==> src/rtl/mips16_pkg.sv <==
// Shared constants for the Mips16 bring-up sequencer: state encoding, word width
// and the drain length that matches the five-stage pipeline.
package mips16_pkg;
  localparam int WORD_W           = 16;
  localparam int DRAIN_CYCLES_DEF = 5;

  typedef enum logic [2:0] {
    S_IDLE  = 3'd0,
    S_LOAD  = 3'd1,
    S_PCRST = 3'd2,
    S_ARMED = 3'd3,
    S_RUN   = 3'd4,
    S_DRAIN = 3'd5
  } state_t;
endpackage

==> src/rtl/imem_load_run_ctrl_cycle_counter.sv <==
// Loadable down-counter; stops at zero and flags terminal count while at zero.
module cycle_counter #(
  parameter int W = 16
) (
  input  logic         clk,
  input  logic         reset,
  input  logic         load,
  input  logic [W-1:0] load_val,
  input  logic         dec,
  output logic [W-1:0] count,
  output logic         tc
);
  always_ff @(posedge clk or negedge reset) begin
    if (!reset)                 count <= '0;
    else if (load)              count <= load_val;
    else if (dec && count != '0) count <= count - W'(1);
  end

  assign tc = (count == '0);
endmodule

==> src/rtl/imem_load_run_ctrl.sv <==
// Bring-up sequencer for the Mips16 core: streams words into IM, pulses pc_reset,
// holds rd_en for a programmed length, then drains the pipeline.
module imem_load_run_ctrl
  import mips16_pkg::*;
#(
  parameter int IMEM_DEPTH   = 256,
  parameter int CNT_W        = 9,
  parameter int DRAIN_CYCLES = DRAIN_CYCLES_DEF
) (
  input  logic              clk,
  input  logic              reset,
  input  logic              load_start,
  input  logic [WORD_W-1:0] host_data,
  input  logic              host_valid,
  input  logic              host_last,
  output logic              host_ready,
  input  logic              run_start,
  input  logic [15:0]       run_len,
  input  logic              run_stop,
  input  logic              abort,
  output logic [WORD_W-1:0] din,
  output logic              wen,
  output logic              pc_reset,
  output logic              rd_en,
  output logic              busy,
  output logic              done,
  output logic              overflow,
  output logic [CNT_W-1:0]  words_loaded,
  output logic [2:0]        state
);
  localparam logic [CNT_W-1:0] DEPTH_C = CNT_W'(IMEM_DEPTH);
  localparam int DRAIN_W = (DRAIN_CYCLES > 1) ? $clog2(DRAIN_CYCLES) : 1;

  state_t st, st_nxt;
  logic accept, at_limit, go_load, go_run, run_exit, run_inf;
  logic [15:0]        run_cnt;
  logic               run_tc;
  logic [DRAIN_W-1:0] drain_cnt;
  logic               drain_tc;

  // abort blocks the handshake so an aborted word is never half-consumed
  assign host_ready = (st == S_LOAD) && (words_loaded < DEPTH_C) && !abort;
  assign accept     = host_valid && host_ready;
  assign at_limit   = (words_loaded == DEPTH_C - CNT_W'(1));
  assign go_load    = load_start && (st == S_IDLE || st == S_ARMED) && !abort;
  assign go_run     = run_start && !load_start && (st == S_ARMED) && !abort;
  assign run_exit   = (st == S_RUN) && (run_stop || (!run_inf && run_tc));

  always_ff @(posedge clk or negedge reset) begin
    if (!reset) st <= S_IDLE;
    else        st <= st_nxt;
  end

  always_comb begin
    st_nxt = st;
    case (st)
      S_IDLE:  if (load_start) st_nxt = S_LOAD;
      S_LOAD:  if (accept && (host_last || at_limit)) st_nxt = S_PCRST;
      S_PCRST: st_nxt = S_ARMED;
      S_ARMED: begin
        if (load_start)     st_nxt = S_LOAD;
        else if (run_start) st_nxt = S_RUN;
      end
      S_RUN:   if (run_exit) st_nxt = S_DRAIN;
      S_DRAIN: if (drain_tc) st_nxt = S_IDLE;
      default: st_nxt = S_IDLE;
    endcase
    if (abort) st_nxt = S_IDLE;
  end

  always_ff @(posedge clk or negedge reset) begin
    if (!reset) begin
      din          <= '0;
      wen          <= 1'b0;
      words_loaded <= '0;
      overflow     <= 1'b0;
      run_inf      <= 1'b0;
    end else begin
      wen <= accept;
      if (accept) din <= host_data;
      if (go_load) begin
        words_loaded <= '0;
        overflow     <= 1'b0;
      end else if (accept) begin
        words_loaded <= words_loaded + CNT_W'(1);
        if (at_limit && !host_last) overflow <= 1'b1;
      end
      if (go_run) run_inf <= (run_len == 16'd0);
    end
  end

  // Loaded with len-1 so terminal count lands on the last rd_en cycle;
  // a zero length never loads, so the counter cannot wrap.
  cycle_counter #(.W(16)) u_run_cnt (
    .clk      (clk),
    .reset    (reset),
    .load     (go_run && run_len != 16'd0),
    .load_val (run_len - 16'd1),
    .dec      (st == S_RUN),
    .count    (run_cnt),
    .tc       (run_tc)
  );

  cycle_counter #(.W(DRAIN_W)) u_drain_cnt (
    .clk      (clk),
    .reset    (reset),
    .load     (run_exit),
    .load_val (DRAIN_W'(DRAIN_CYCLES - 1)),
    .dec      (st == S_DRAIN),
    .count    (drain_cnt),
    .tc       (drain_tc)
  );

  assign pc_reset = (st == S_PCRST);
  assign rd_en    = (st == S_RUN);
  assign busy     = (st != S_IDLE);
  assign done     = (st == S_DRAIN) && drain_tc && !abort;
  assign state    = st;
endmodule

==> config.mk <==
export PLATFORM = ihp-sg13g2
export DESIGN_NAME = imem_load_run_ctrl
export DESIGN_NICKNAME = d
export VERILOG_FILES = /design/src/rtl/mips16_pkg.sv /design/src/rtl/imem_load_run_ctrl_cycle_counter.sv /design/src/rtl/imem_load_run_ctrl.sv
export SDC_FILE = /design/constraint.sdc
export NUM_CORES = 1
export LEC_CHECK = 0
export BUFFER_PORTS_ARGS = -buffer_cell sg13g2_buf_1
export CORE_ASPECT_RATIO = 1.2
export CORE_MARGIN = 20
export CORE_UTILIZATION = 55
export DETAILED_ROUTE_END_ITERATION = 6
export GPL_ROUTABILITY_DRIVEN = 0
export PLACE_DENSITY_LB_ADDON = 0.3
export SYNTH_ARGS = -nofsm -noshare
export SYNTH_HDL_FRONTEND = slang
export SYNTH_SLANG_ARGS = --single-unit
export TNS_END_PERCENT = 10
==> constraint.sdc <==
create_clock -name clk -period 3.92 [get_ports clk]
set_input_delay 0.784 -clock clk [delete_from_list [all_inputs] [get_ports clk]]
set_output_delay 0.784 -clock clk [all_outputs]
set_load 0.01 [all_outputs]
# Word level (Yosys, flattened, before mapping)
# Index checks and enable logic that the tools add are counted.
dict set report totals {
  register_bits 50
  inputBits 40
  out_inout_bits 35
  elab_cells 79
}
dict set report classes {
  add_sub_neg 4
  magnitude_cmp 1
  eq_ne 11
  mux 17
  reduce_logical 38
}
# operator n
set ops {}
lappend ops {{$logic_not A16 Y1} 2}
lappend ops {{$mux W16} 2}
lappend ops {{$reduce_bool A16 Y1} 2}
lappend ops {{$sub A16 B1 Y16 const B} 2}
lappend ops {{$mux W3} 9}
lappend ops {{$mux W9} 2}
lappend ops {{$pmux W3 S6} 1}
lappend ops {{$logic_and A1 B1 Y1} 17}
lappend ops {{$add A9 B1 Y9 const B} 1}
lappend ops {{$eq A9 B8 Y1 const B} 1}
lappend ops {{$lt A9 B9 Y1 const B} 1}
lappend ops {{$ne A3 B3 Y1 const B} 3}
lappend ops {{$reduce_bool A2 Y1} 4}
lappend ops {{$eq A3 B2 Y1 const B} 2}
lappend ops {{$eq A3 B3 Y1 const B} 2}
lappend ops {{$logic_not A3 Y1} 2}
lappend ops {{$reduce_bool A3 Y1} 2}
lappend ops {{$reduce_and A5 Y1} 1}
lappend ops {{$logic_not A1 Y1} 4}
lappend ops {{$ne A4 B4 Y1 const B} 1}
lappend ops {{$eq A3 B1 Y1 const B} 1}
lappend ops {{$logic_or A1 B1 Y1} 3}
lappend ops {{$mux W1} 3}
lappend ops {{$ne A3 B2 Y1 const B} 1}
lappend ops {{other kinds (2)} 2}

# Depth between registers and ports, before layout
# Gate-level depths: netlist (run 1).
dict set report depth {
  ltp_word 8
  mapped_depth 8
  ltp_nobuf 7
}

# Modules after synthesis
# A second synthesis (run 1) with hierarchy kept.
dict set report unflattened {
  cells_unflattened 309
  area_unflattened_um2 5181.7
}
# mod instances cells_each area_per_inst_um2 seq_area_each_um2
set by_module_without_submodules {}
lappend by_module_without_submodules {imem_load_run_ctrl 1 168 3055.4 1518.7}
lappend by_module_without_submodules {{cycle_counter at u_run_cnt} 1 124 1830.5 783.8}
lappend by_module_without_submodules {{cycle_counter at u_drain_cnt} 1 17 295.7 147.0}

# Worst setup path after synthesis (run 1)
# Ideal clock, no wire load.
dict set report synth_path {
  path_type {input -> register}
  startpoint {in abort}
  endpoint {reg st[0], in the netlist state[0]}
  setup_ns 0.122
  arrival_ns 1.912
  required_ns 3.798
  setup_slack_ns 1.886
  stages 7
  n_path_buf 0
  path_cell_list {nand2b_2 nor4_2 nand4_1 or2_1 a221oi_1 mux2_1 nand3_1}
}
dict set report synth_between {
  elab_chain_cells 6
  elab_cells_between_ends 11
  classes_between {eq/ne: 5; mux: 1; reduce/logical: 5}
}
# element line_no
set synth_rtl {}
lappend synth_rtl {{from (decl)} imem_load_run_ctrl.sv:20} ;# input logic abort,
lappend synth_rtl {{$logic_not A1 Y1} imem_load_run_ctrl.sv:42} ;# assign host_ready = (st == S_LOAD) && (words_loaded < DEPTH_C) && !abort;
lappend synth_rtl {{$logic_and A1 B1 Y1} imem_load_run_ctrl.sv:42}
lappend synth_rtl {{$logic_and A1 B1 Y1} imem_load_run_ctrl.sv:43} ;# assign accept = host_valid && host_ready;
lappend synth_rtl {{$logic_and A1 B1 Y1} imem_load_run_ctrl.sv:58} ;# S_LOAD: if (accept && (host_last || at_limit)) st_nxt = S_PCRST;
lappend synth_rtl {{$ne A3 B2 Y1 (no line)} n/a}
lappend synth_rtl {{$reduce_and A5 Y1 (no line)} n/a}
lappend synth_rtl {{to (signal assigned)} imem_load_run_ctrl.sv:51} ;# else st <= st_nxt;
lappend synth_rtl {{to (decl)} imem_load_run_ctrl.sv:34} ;# state_t st, st_nxt;
# Parallel ways exist; a longest one is shown, timed or not.
# A chain may end at the register's enable or synchronous reset.

# Final worst setup path (run 1)
dict set report layout_path {
  startpoint {in run_len[15]}
  endpoint {reg u_run_cnt.count[8]}
}
dict set report layout_between {
  elab_chain_cells 3
  elab_cells_between_ends 4
  classes_between {mux: 1; reduce/logical: 3}
}
# element line_no
set layout_rtl {}
lappend layout_rtl {{from (decl)} imem_load_run_ctrl.sv:18} ;# input logic [15:0] run_len,
lappend layout_rtl {{$reduce_bool A16 Y1 *} imem_load_run_ctrl.sv:97} ;# .load (go_run && run_len != 16'd0),
lappend layout_rtl {{$logic_and A1 B1 Y1 *} imem_load_run_ctrl.sv:97}
lappend layout_rtl {{$mux W16 or $reduce_bool A2 Y1 (tied branches)} n/a}
lappend layout_rtl {{to (signal assigned)} imem_load_run_ctrl_cycle_counter.sv:15} ;# else if (load) count <= load_val;
lappend layout_rtl {{to (signal assigned)} imem_load_run_ctrl_cycle_counter.sv:16} ;# else if (dec && count != '0) count <= count - W'(1);
lappend layout_rtl {{to (decl)} imem_load_run_ctrl_cycle_counter.sv:10} ;# output logic [W-1:0] count,
# Every way passes the cells marked *; elsewhere a longest branch is shown, timed or not.

==> results of run 1 <==
==> area by class of cell <==
cell class              count  area [um2]  area share
clock inverters             6       32.66    0.005508
flip-flops and latches     50        2449      0.4131
clock buffers               9       130.6     0.02203
repair buffers             91       660.4      0.1114
inverters                  17       92.53     0.01561
multi-input cells         239        2564      0.4324
==> stage by stage <==
stage	cells	instance area (um2)	util	total power, uW	setup slack [ns]
final	412	5929	0.6578	1629	1.623
after global routing	412	5929	0.6578	1715	1.480
after CTS	412	5929	0.6578	1643	1.658
after detailed placement	397	5766	0.6397	1443	1.401
after global placement	397	5766	0.6397	1432	1.483
after floorplan	315	5175	-	1287	1.886
==> registers in the layout, indices dropped and copies added (netlist names) <==
name,cells
din,16
overflow,1
run_inf,1
state,3
u_drain_cnt.count,3
u_run_cnt.count,16
wen,1
words_loaded,9
==> power by group through the flow <==
stage	sequential [uW]	clock [uW]	combinational (uW)
after floorplan	1040	0	250
after global placement	1030	0	405
after detailed placement	1030	0	409
after CTS	1030	205	413
after global routing	1040	223	453
final	1030	199	405
==> synth_stat cells (all sizes together) <==
master,instances,area [um2]
a21o,5,63.50
a21oi,21,190.5
a221oi,5,72.58
a22oi,12,130.2
and2,6,54.43
and3,3,38.10
and4,2,29.03
buf,9,68.95
dfrbpq,50,2449
inv,17,92.53
mux2,19,344.7
nand2,25,185.1
nand2b,9,92.53
nand3,10,90.72
nand3b,2,25.40
nand4,3,32.66
nor2,35,257.6
nor2b,7,63.50
nor3,14,141.5
nor4,11,163.3
o21ai,19,172.4
or2,5,45.36
or3,4,50.80
or4,1,14.52
xnor2,11,159.7
xor2,10,145.2
==> cells by family after synthesis <==
group / after synthesis / share of synthesized area
xor gates and xnor gates: 21 / 0.05891
and+or+nand+nor: 137 / 0.2483
muxes: 19 / 0.06663
DFF: 50 / 0.4734
buffers and inverters: 26 / 0.03121
AOI/OAI and AO/OA: 62 / 0.1216
==> critical path: cells and delay by family <==
family | cells | cell delay [ns]
AO/OA/AOI/OAI | 5 | 0.85
AND/OR/NAND/NOR | 2 | 0.46
buffers and inverters | 2 | 0.30
==> metal layers <==
layer,wire (um),vias up,track usage,share of wire
Metal5,0,-,0,0
Metal4,323,0,0.002195,0.033
Metal3,4285,53,0.1059,0.44
Metal2,5202,1164,0.1820,0.53
Metal1,-,1336,-,-
==> worst max-delay path by stage <==
stage / endpoint / slack [ns] / cells past startpoint
2_1_floorplan: state[0] / 1.89 / 7
3_3_place_gp: u_run_cnt.count[10] / 1.48 / 9
3_5_place_dp: u_run_cnt.count[10] / 1.40 / 9
4_1_cts: u_run_cnt.count[10] / 1.66 / 9
5_1_grt: u_run_cnt.count[10] / 1.48 / 9
6_report: u_run_cnt.count[8] / 1.62 / 9
==> flow_metrics.env, run 1 <==
export IMPL_hpwl_um=8004
export IMPL_hold_ws_ns=0.3099
export IMPL_routedWlPerCell_um=23.81
export IMPL_cellLeakagePower_uw=0.2152
export IMPL_setup_worst_path_end_class="flop"
export IMPL_p_int_uw=1220
export IMPL_grt_pass1_wl_um=15300
export IMPL_synth_area_per_cell_um2=16.43
export IMPL_die_area_um2=18800
export IMPL_crit_start="run_len[15]"
export IMPL_share_comb_of_total_power=0.248
export IMPL_clk_path_buf_depth=2
export IMPL_report_final_slew_viol_count=0
export IMPL_worstPathRequired_ns=4.01
export IMPL_fmax_mhz=435.4
export IMPL_layout_min_cycle_time_ns=2.297
export IMPL_fin_crit_sh=0.5859
export IMPL_rows=27
export IMPL_grt_setup_unrepaired="no"
export IMPL_vdd_drop_max_v=0.001528
export IMPL_drt_wl_total_um=9811
export IMPL_swShare=0.2514
export IMPL_p_per_area_nw_per_um2=274.8
export IMPL_critPathMaxFanout=7
export IMPL_drt_pass1_iter_count=4
export IMPL_start_util=0.5741
export IMPL_synth_cell_type_count=32
export IMPL_r2r_start="state[0]"
export IMPL_clockPowerShare=0.122
export IMPL_holdCritPathClass="flop to flop"
export IMPL_drv_fanout=0
export IMPL_drc=0
export IMPL_grt_max_degree=9
export IMPL_cts_inserted_buffers=9
export IMPL_portBuffers=74
export IMPL_cpMaxStageDelayCell="o21ai_1"
export IMPL_ys_ff_latch=50
export IMPL_rrSetupSlack_ns=2.11
export IMPL_io_pins=75
export IMPL_cts_tree="done"
export IMPL_htree_levels=3
export IMPL_hp_start="overflow"
export IMPL_netlist_area_um2=5175
export IMPL_crit_type="input pin to flop"
export IMPL_status="finished, final reports clean"
export IMPL_switchingPower_uw=409.6
export IMPL_core_um2=9014
export IMPL_cts_root_buf="buf_4"
export IMPL_fin_worst_skew_ns=0.007215
export IMPL_sequentialPowerShare=0.629
export IMPL_cp_start_kind="input pin"
export IMPL_max_cap_violations=0
export IMPL_n_tap_cell=0
export IMPL_mostFrequentLayoutCell="buf_1"
export IMPL_worstReg2RegEnd="u_run_cnt.count[10]"
export IMPL_max_stage_delay_ns=0.34
export IMPL_ant_nets=0
export IMPL_final_cell_mix="buf_1 (91), dfrbpq_1 (50), nor2_1 (34), nand2_1 (24), inv_1 (23)"
export IMPL_diodes=0
export IMPL_avgViaCountPerCell=6.197
export IMPL_overflow=0
export IMPL_dr_first_iter_drc_count=131
export IMPL_grt_usage=0.07058
export IMPL_setup_tns_ns=0
export IMPL_nFillCells=468
export IMPL_die_y_um=146.3
export IMPL_grt_pass1_vias=2497
export IMPL_holdBufCountCts=0
export IMPL_hold_end="overflow"
export IMPL_synth_nets=355
export IMPL_cts_setup_buffers=0
export IMPL_cts_sinks=50
export IMPL_clk_latency_ns=0.23
export IMPL_layout_drive_gt1_share=0.04612
export IMPL_cts_resized=0
export IMPL_path_cells="buf_1 > nor3_1 > nand3_1 > o21ai_1 > buf_1 > a22oi_1 > o21ai_1 > a21oi_1 > a221oi_1"
export IMPL_worstMarginPinSlew_ns=0.3728
export IMPL_rr_worst_depth=9
export IMPL_critPathArrivalTime_ns=2.39
export IMPL_die_x_um=128.5
export IMPL_grt_antenna_before_repair=0
export IMPL_setup_viol=0
export IMPL_hold_depth=2
export IMPL_yosysWarningCount=1
export IMPL_syn2layout_area_growth_pct=14.59
export IMPL_ys_seq_area_frac=0.4734
export IMPL_path_clk_slew_ns=0.05
export IMPL_vias=2553
export IMPL_syn_inst=315
export IMPL_final_nets=448
export IMPL_relSlewSlack=0.8513
export IMPL_finalHoldViolCount=0
Power figures use the tool's default switching activity.
==> run 2, diff against run 1 <==
Settings changed: CORE_UTILIZATION 55 to 49.
Clock period 3.92 ns to 2.1 ns, I/O delays scaled along.
==> flow_metrics.env, run 2 (synthesized netlist as in run 1, its figures left out) <==
export IMPL_die_y_um=152.6
export IMPL_hpwl_um=8089
export IMPL_grt_antenna_before_repair=0
export IMPL_holdBufCountCts=0
export IMPL_cts_resized=0
export IMPL_syn2layout_area_growth_pct=16.06
export IMPL_worst_slack_ns=0.3660
export IMPL_drv_fanout=0
export IMPL_crit_start="abort"
export IMPL_regArea_um2=2449
export IMPL_drt_pass1_iter_count=4
export IMPL_critPathMaxFanout=5
export IMPL_drc=0
export IMPL_holdCritPathClass="flop to flop"
export IMPL_final_cell_mix="buf_1 (97), dfrbpq_1 (50), nor2_1 (34), nand2_1 (24), inv_1 (23)"
export IMPL_relSlewSlack=0.8444
export IMPL_fin_worst_skew_ns=0.004865
export IMPL_ant_nets=0
export IMPL_path_clk_slew_ns=0.05
export IMPL_cpMaxStageDelayCell="a221oi_1"
export IMPL_critPathBufInv=1
export IMPL_avgViaCountPerCell=6.052
export IMPL_cts_inserted_buffers=9
export IMPL_setup_viol=0
export IMPL_clk_latency_ns=0.23
export IMPL_cts_tree="done"
export IMPL_worstMarginPinSlew_ns=0.3902
export IMPL_fin_crit_sh=0.8257
export IMPL_crit_type="input pin to flop"
export IMPL_layout_drive_gt1_share=0.05000
export IMPL_setup_worst_path_end_class="flop"
export IMPL_max_cap_violations=0
export IMPL_p_int_uw=2285
export IMPL_hold_ws_ns=0.3138
export IMPL_core_um2=10260
export IMPL_cellLeakagePower_uw=0.2919
export IMPL_dp_slack_ns=0.1576
export IMPL_switchingPower_uw=765.0
export IMPL_die_x_um=133.8
export IMPL_htree_levels=3
export IMPL_layout_min_cycle_time_ns=1.734
export IMPL_reg_top3="din (16), u_run_cnt.count (16), words_loaded (9)"
export IMPL_path_cells="buf_1 > nand2b_2 > nor4_2 > nand4_1 > or2_1 > a221oi_1 > mux2_1 > nand3_1"
export IMPL_status="finished, final reports clean"
export IMPL_routedWlPerCell_um=23.64
export IMPL_worstPathRequired_ns=2.21
export IMPL_cts_sinks=50
export IMPL_final_nets=456
export IMPL_critPathArrivalTime_ns=1.84
export IMPL_metal2Wirelength_um=5335
export IMPL_die_area_um2=20420
export IMPL_finalHoldViolCount=0
export IMPL_dr_wl_metal4_um=195
export IMPL_clk_path_buf_depth=2
export IMPL_cp_start_kind="input pin"
export IMPL_drt_wl_total_um=9930
export IMPL_mostFrequentLayoutCell="buf_1"
export IMPL_clockPowerShare=0.122
export IMPL_sequentialPowerShare=0.626
export IMPL_hp_start="overflow"
export IMPL_multiInputGateArea_um2=2564
export IMPL_p_per_area_nw_per_um2=508.0
export IMPL_wl_metal3_um=4399
export IMPL_cpLargestDelayFamily="simple AND/OR/NAND/NOR gates"
export IMPL_grt_pass1_wl_um=15880
export IMPL_fmax_mhz=576.7
export IMPL_cts_setup_buffers=0
export IMPL_max_stage_delay_ns=0.32
export IMPL_swShare=0.2508
export IMPL_dr_first_iter_drc_count=95
export IMPL_cts_root_buf="buf_4"
export IMPL_n_tap_cell=0
export IMPL_vias=2542
export IMPL_start_util=0.5043
export IMPL_nFillCells=557
export IMPL_portBuffers=74
export IMPL_grt_max_degree=9
export IMPL_grt_pass1_vias=2613
export IMPL_r2r_start="state[0]"
export IMPL_overflow=0
export IMPL_io_pins=75
export IMPL_grt_setup_unrepaired="no"
export IMPL_rows=29
export IMPL_setup_tns_ns=0
export IMPL_diodes=0
export IMPL_share_comb_of_total_power=0.253
export IMPL_grt_usage=0.06789
export IMPL_report_final_slew_viol_count=0
export IMPL_vdd_drop_max_v=0.005021
-- run 2: path summary, 6_finish.rpt --
check	to	slack [ns]	depth (start not counted)
setup / recovery	state[0]	0.37	8
hold reg to reg	overflow	0.31	2
max in group asynchronous	din[4]	1.07	3
hold / removal	overflow	0.31	2
min in group asynchronous	u_run_cnt.count[5]	0.52	1
setup reg to reg	state[0]	0.39	7
-- run 2: final cells by class --
| cell class | count | area share |
|---|---|---|
| Multi-Input combinational cell | 239 | 0.4269 |
| Sequential cell | 50 | 0.4079 |
| Clock buffer | 9 | 0.02175 |
| Inverter | 17 | 0.01541 |
| Timing Repair Buffer | 99 | 0.1227 |
| Clock inverter | 6 | 0.005438 |
-- run 2: power by group through the flow --
stage | clock network, uW | registers, uW | logic [uW]
after floorplan | 0 | 1930 | 467
after global placement | 0 | 1920 | 769
after detailed placement | 0 | 1930 | 777
after CTS | 386 | 1910 | 783
after global routing | 412 | 1940 | 863
final | 371 | 1910 | 771
-- run 2: tightest hold or removal path: stages, from the launching register on --
cell,delay [ns]
dfrbpq_1,0.19
nor2_1,0.06
nor2_1,0.03
-- run 2: per-layer routing --
layer,global-route usage,share of wire,vias up
Metal2,0.1701,0.54,1150
Metal3,0.1083,0.44,40
Metal1,-,-,1352
Metal4,0,0.020,0
Metal5,0,0,-
-- run 2: stage by stage --
stage	area, um2	power [uW]	util	instances
3_3_place_gp	5842	2689	0.5694	405
2_1_floorplan	5175	2402	-	315
4_1_cts	6006	3080	0.5853	420
3_5_place_dp	5842	2705	0.5694	405
6_report	6006	3051	0.5853	420
5_1_grt	6006	3213	0.5853	420
==> run 3, diff against run 2 <==
Clock period 2.1 ns to 1.5 ns, I/O delays scaled along.
==> flow_metrics.env, run 3 (synthesized netlist as in run 1, its figures left out) <==
export IMPL_status="finished, final reports clean"
export IMPL_ant_nets=0
export IMPL_drc=0
export IMPL_avgViaCountPerCell=5.715
export IMPL_vias=2726
export IMPL_grt_max_degree=9
export IMPL_final_nets=513
export IMPL_worstPathRequired_ns=1.61
export IMPL_portBuffers=74
export IMPL_p_per_area_nw_per_um2=669.9
export IMPL_total_power_uw=4410
export IMPL_r2r_start="u_run_cnt.count[1]"
export IMPL_critPathMaxFanout=5
export IMPL_setup_viol=0
export IMPL_layout_drive_gt1_share=0.09015
export IMPL_report_final_slew_viol_count=0
export IMPL_n_tap_cell=0
export IMPL_grt_antenna_before_repair=0
export IMPL_fin_worst_skew_ns=0.01125
export IMPL_nFillCells=561
export IMPL_drt_wl_total_um=10790
export IMPL_hold_depth=2
export IMPL_fin_crit_sh=0.9857
export IMPL_grt_pass1_wl_um=16890
export IMPL_multiInputGateArea_um2=2587
export IMPL_stdcell_count=477
export IMPL_cts_tree="done"
export IMPL_grt_setup_unrepaired="yes"
export IMPL_routedWlPerCell_um=22.63
export IMPL_dp_cells=459
export IMPL_overflow=0
export IMPL_grtUsagemetal2=0.1966
export IMPL_regArea_um2=2451
export IMPL_grt_use_metal4=0.0004561
export IMPL_core_um2=10260
export IMPL_hold_end="din[7]"
export IMPL_syn2layout_area_growth_pct=27.21
export IMPL_clk_path_buf_depth=2
export IMPL_drt_pass1_iter_count=4
export IMPL_holdCritPathClass="input pin to flop"
export IMPL_worstMarginPinSlew_ns=0.2554
export IMPL_start_util=0.5043
export IMPL_dr_first_iter_drc_count=149
export IMPL_rows=29
export IMPL_setup_tns_ns=0
export IMPL_htree_levels=3
export IMPL_rr_worst_depth=8
export IMPL_crit_type="flop to flop"
export IMPL_die_x_um=133.8
export IMPL_mostFrequentLayoutCell="buf_1"
export IMPL_rrSetupSlack_ns=0.02
export IMPL_cp_start_kind="flop"
export IMPL_relSlewSlack=0.8981
export IMPL_worstReg2RegEnd="state[0]"
export IMPL_hpwl_um=8935
export IMPL_max_cap_violations=0
export IMPL_grt_util_metal3=0.1062
export IMPL_layout_min_cycle_time_ns=1.479
export IMPL_globalRoute_busiestLayer="Metal2"
export IMPL_clk_latency_ns=0.24
export IMPL_grt_usage=0.07316
export IMPL_vdd_drop_max_v=0.004954
export IMPL_fmax_mhz=676.3
export IMPL_worst_slack_ns=0.02140
export IMPL_diodes=0
export IMPL_die_y_um=152.6
export IMPL_drv_fanout=0
export IMPL_final_cell_mix="buf_1 (137), dfrbpq_1 (49), nor2_1 (33), nand2_1 (24), inv_1 (23)"
export IMPL_hp_start="host_data[7]"
export IMPL_finalHoldViolCount=0
export IMPL_cts_inserted_buffers=9
export IMPL_path_clk_slew_ns=0.05
export IMPL_cellLeakagePower_uw=0.2576
export IMPL_grt_pass1_vias=2746
export IMPL_cts_sinks=50
export IMPL_setup_worst_path_end_class="flop"
export IMPL_critPathArrivalTime_ns=1.59
export IMPL_reg_top3="din (16), u_run_cnt.count (16), words_loaded (9)"
export IMPL_dp_slack_ns=-0.1036
export IMPL_die_area_um2=20420
export IMPL_io_pins=75
export IMPL_cts_root_buf="buf_4"
## run 3: metal layers
| layer | vias to the layer above | routed length, um |
|---|---|---|
| Metal1 | 1474 | - |
| Metal2 | 1204 | 6088 |
| Metal4 | 0 | 309 |
| Metal3 | 48 | 4395 |
| Metal5 | - | 0 |
## run 3: how the worst max path moves through the flow
stage / to / startpoint / slack [ns] / cells after the start
after floorplan: u_run_cnt.count[8] / abort / -0.002 / 8
after global placement: u_run_cnt.count[7] / abort / -0.09 / 8
after detailed placement: state[0] / abort / -0.10 / 10
after CTS: done / state[2] / 0.007 / 5
after global routing: state[0] / u_run_cnt.count[7] / -0.05 / 8
final: state[0] / u_run_cnt.count[1] / 0.02 / 8
## run 3: timing repair
item	4_1_cts	5_1_grt
hold buffers	0	0
setup buffers	0	3
resized for setup	0	6
hold endpoints to repair	0	0
setup endpoints to repair	0	10
## run 3: final cells by class
type | instances | area share
multi-input combinational | 239 | 0.3931
clock buffer | 9 | 0.01985
clock inverter | 6 | 0.004961
timing repair buffer | 156 | 0.1957
sequential | 50 | 0.3724
inverter | 17 | 0.01406
## run 3: where the power goes
part | internal (uW) | total (uW) | switching [uW]
Clock | 233 | 538 | 304
Combinational | 606 | 1220 | 618
Sequential | 2450 | 2650 | 199
Total | 3290 | 4410 | 1120
## run 3: worst max-delay path: stages, from the launching register on
cell and delay, ns:
dfrbpq_2 0.20, nor4_2 0.19, and4_1 0.22, nand3_1 0.11, or2_1 0.14, a221oi_1 0.15
buf_2 0.14, mux2_1 0.17, nand3_1 0.05
## run 3: stage by stage
step                  util  area (um2)  hold WS, ns
finish              0.6416        6583       0.2500
global route        0.6416        6583       0.2273
CTS                 0.6368        6534       0.2372
detailed placement  0.6209        6370       0.3002
global placement    0.6209        6370       0.2937
floorplan                -        5175       0.2835
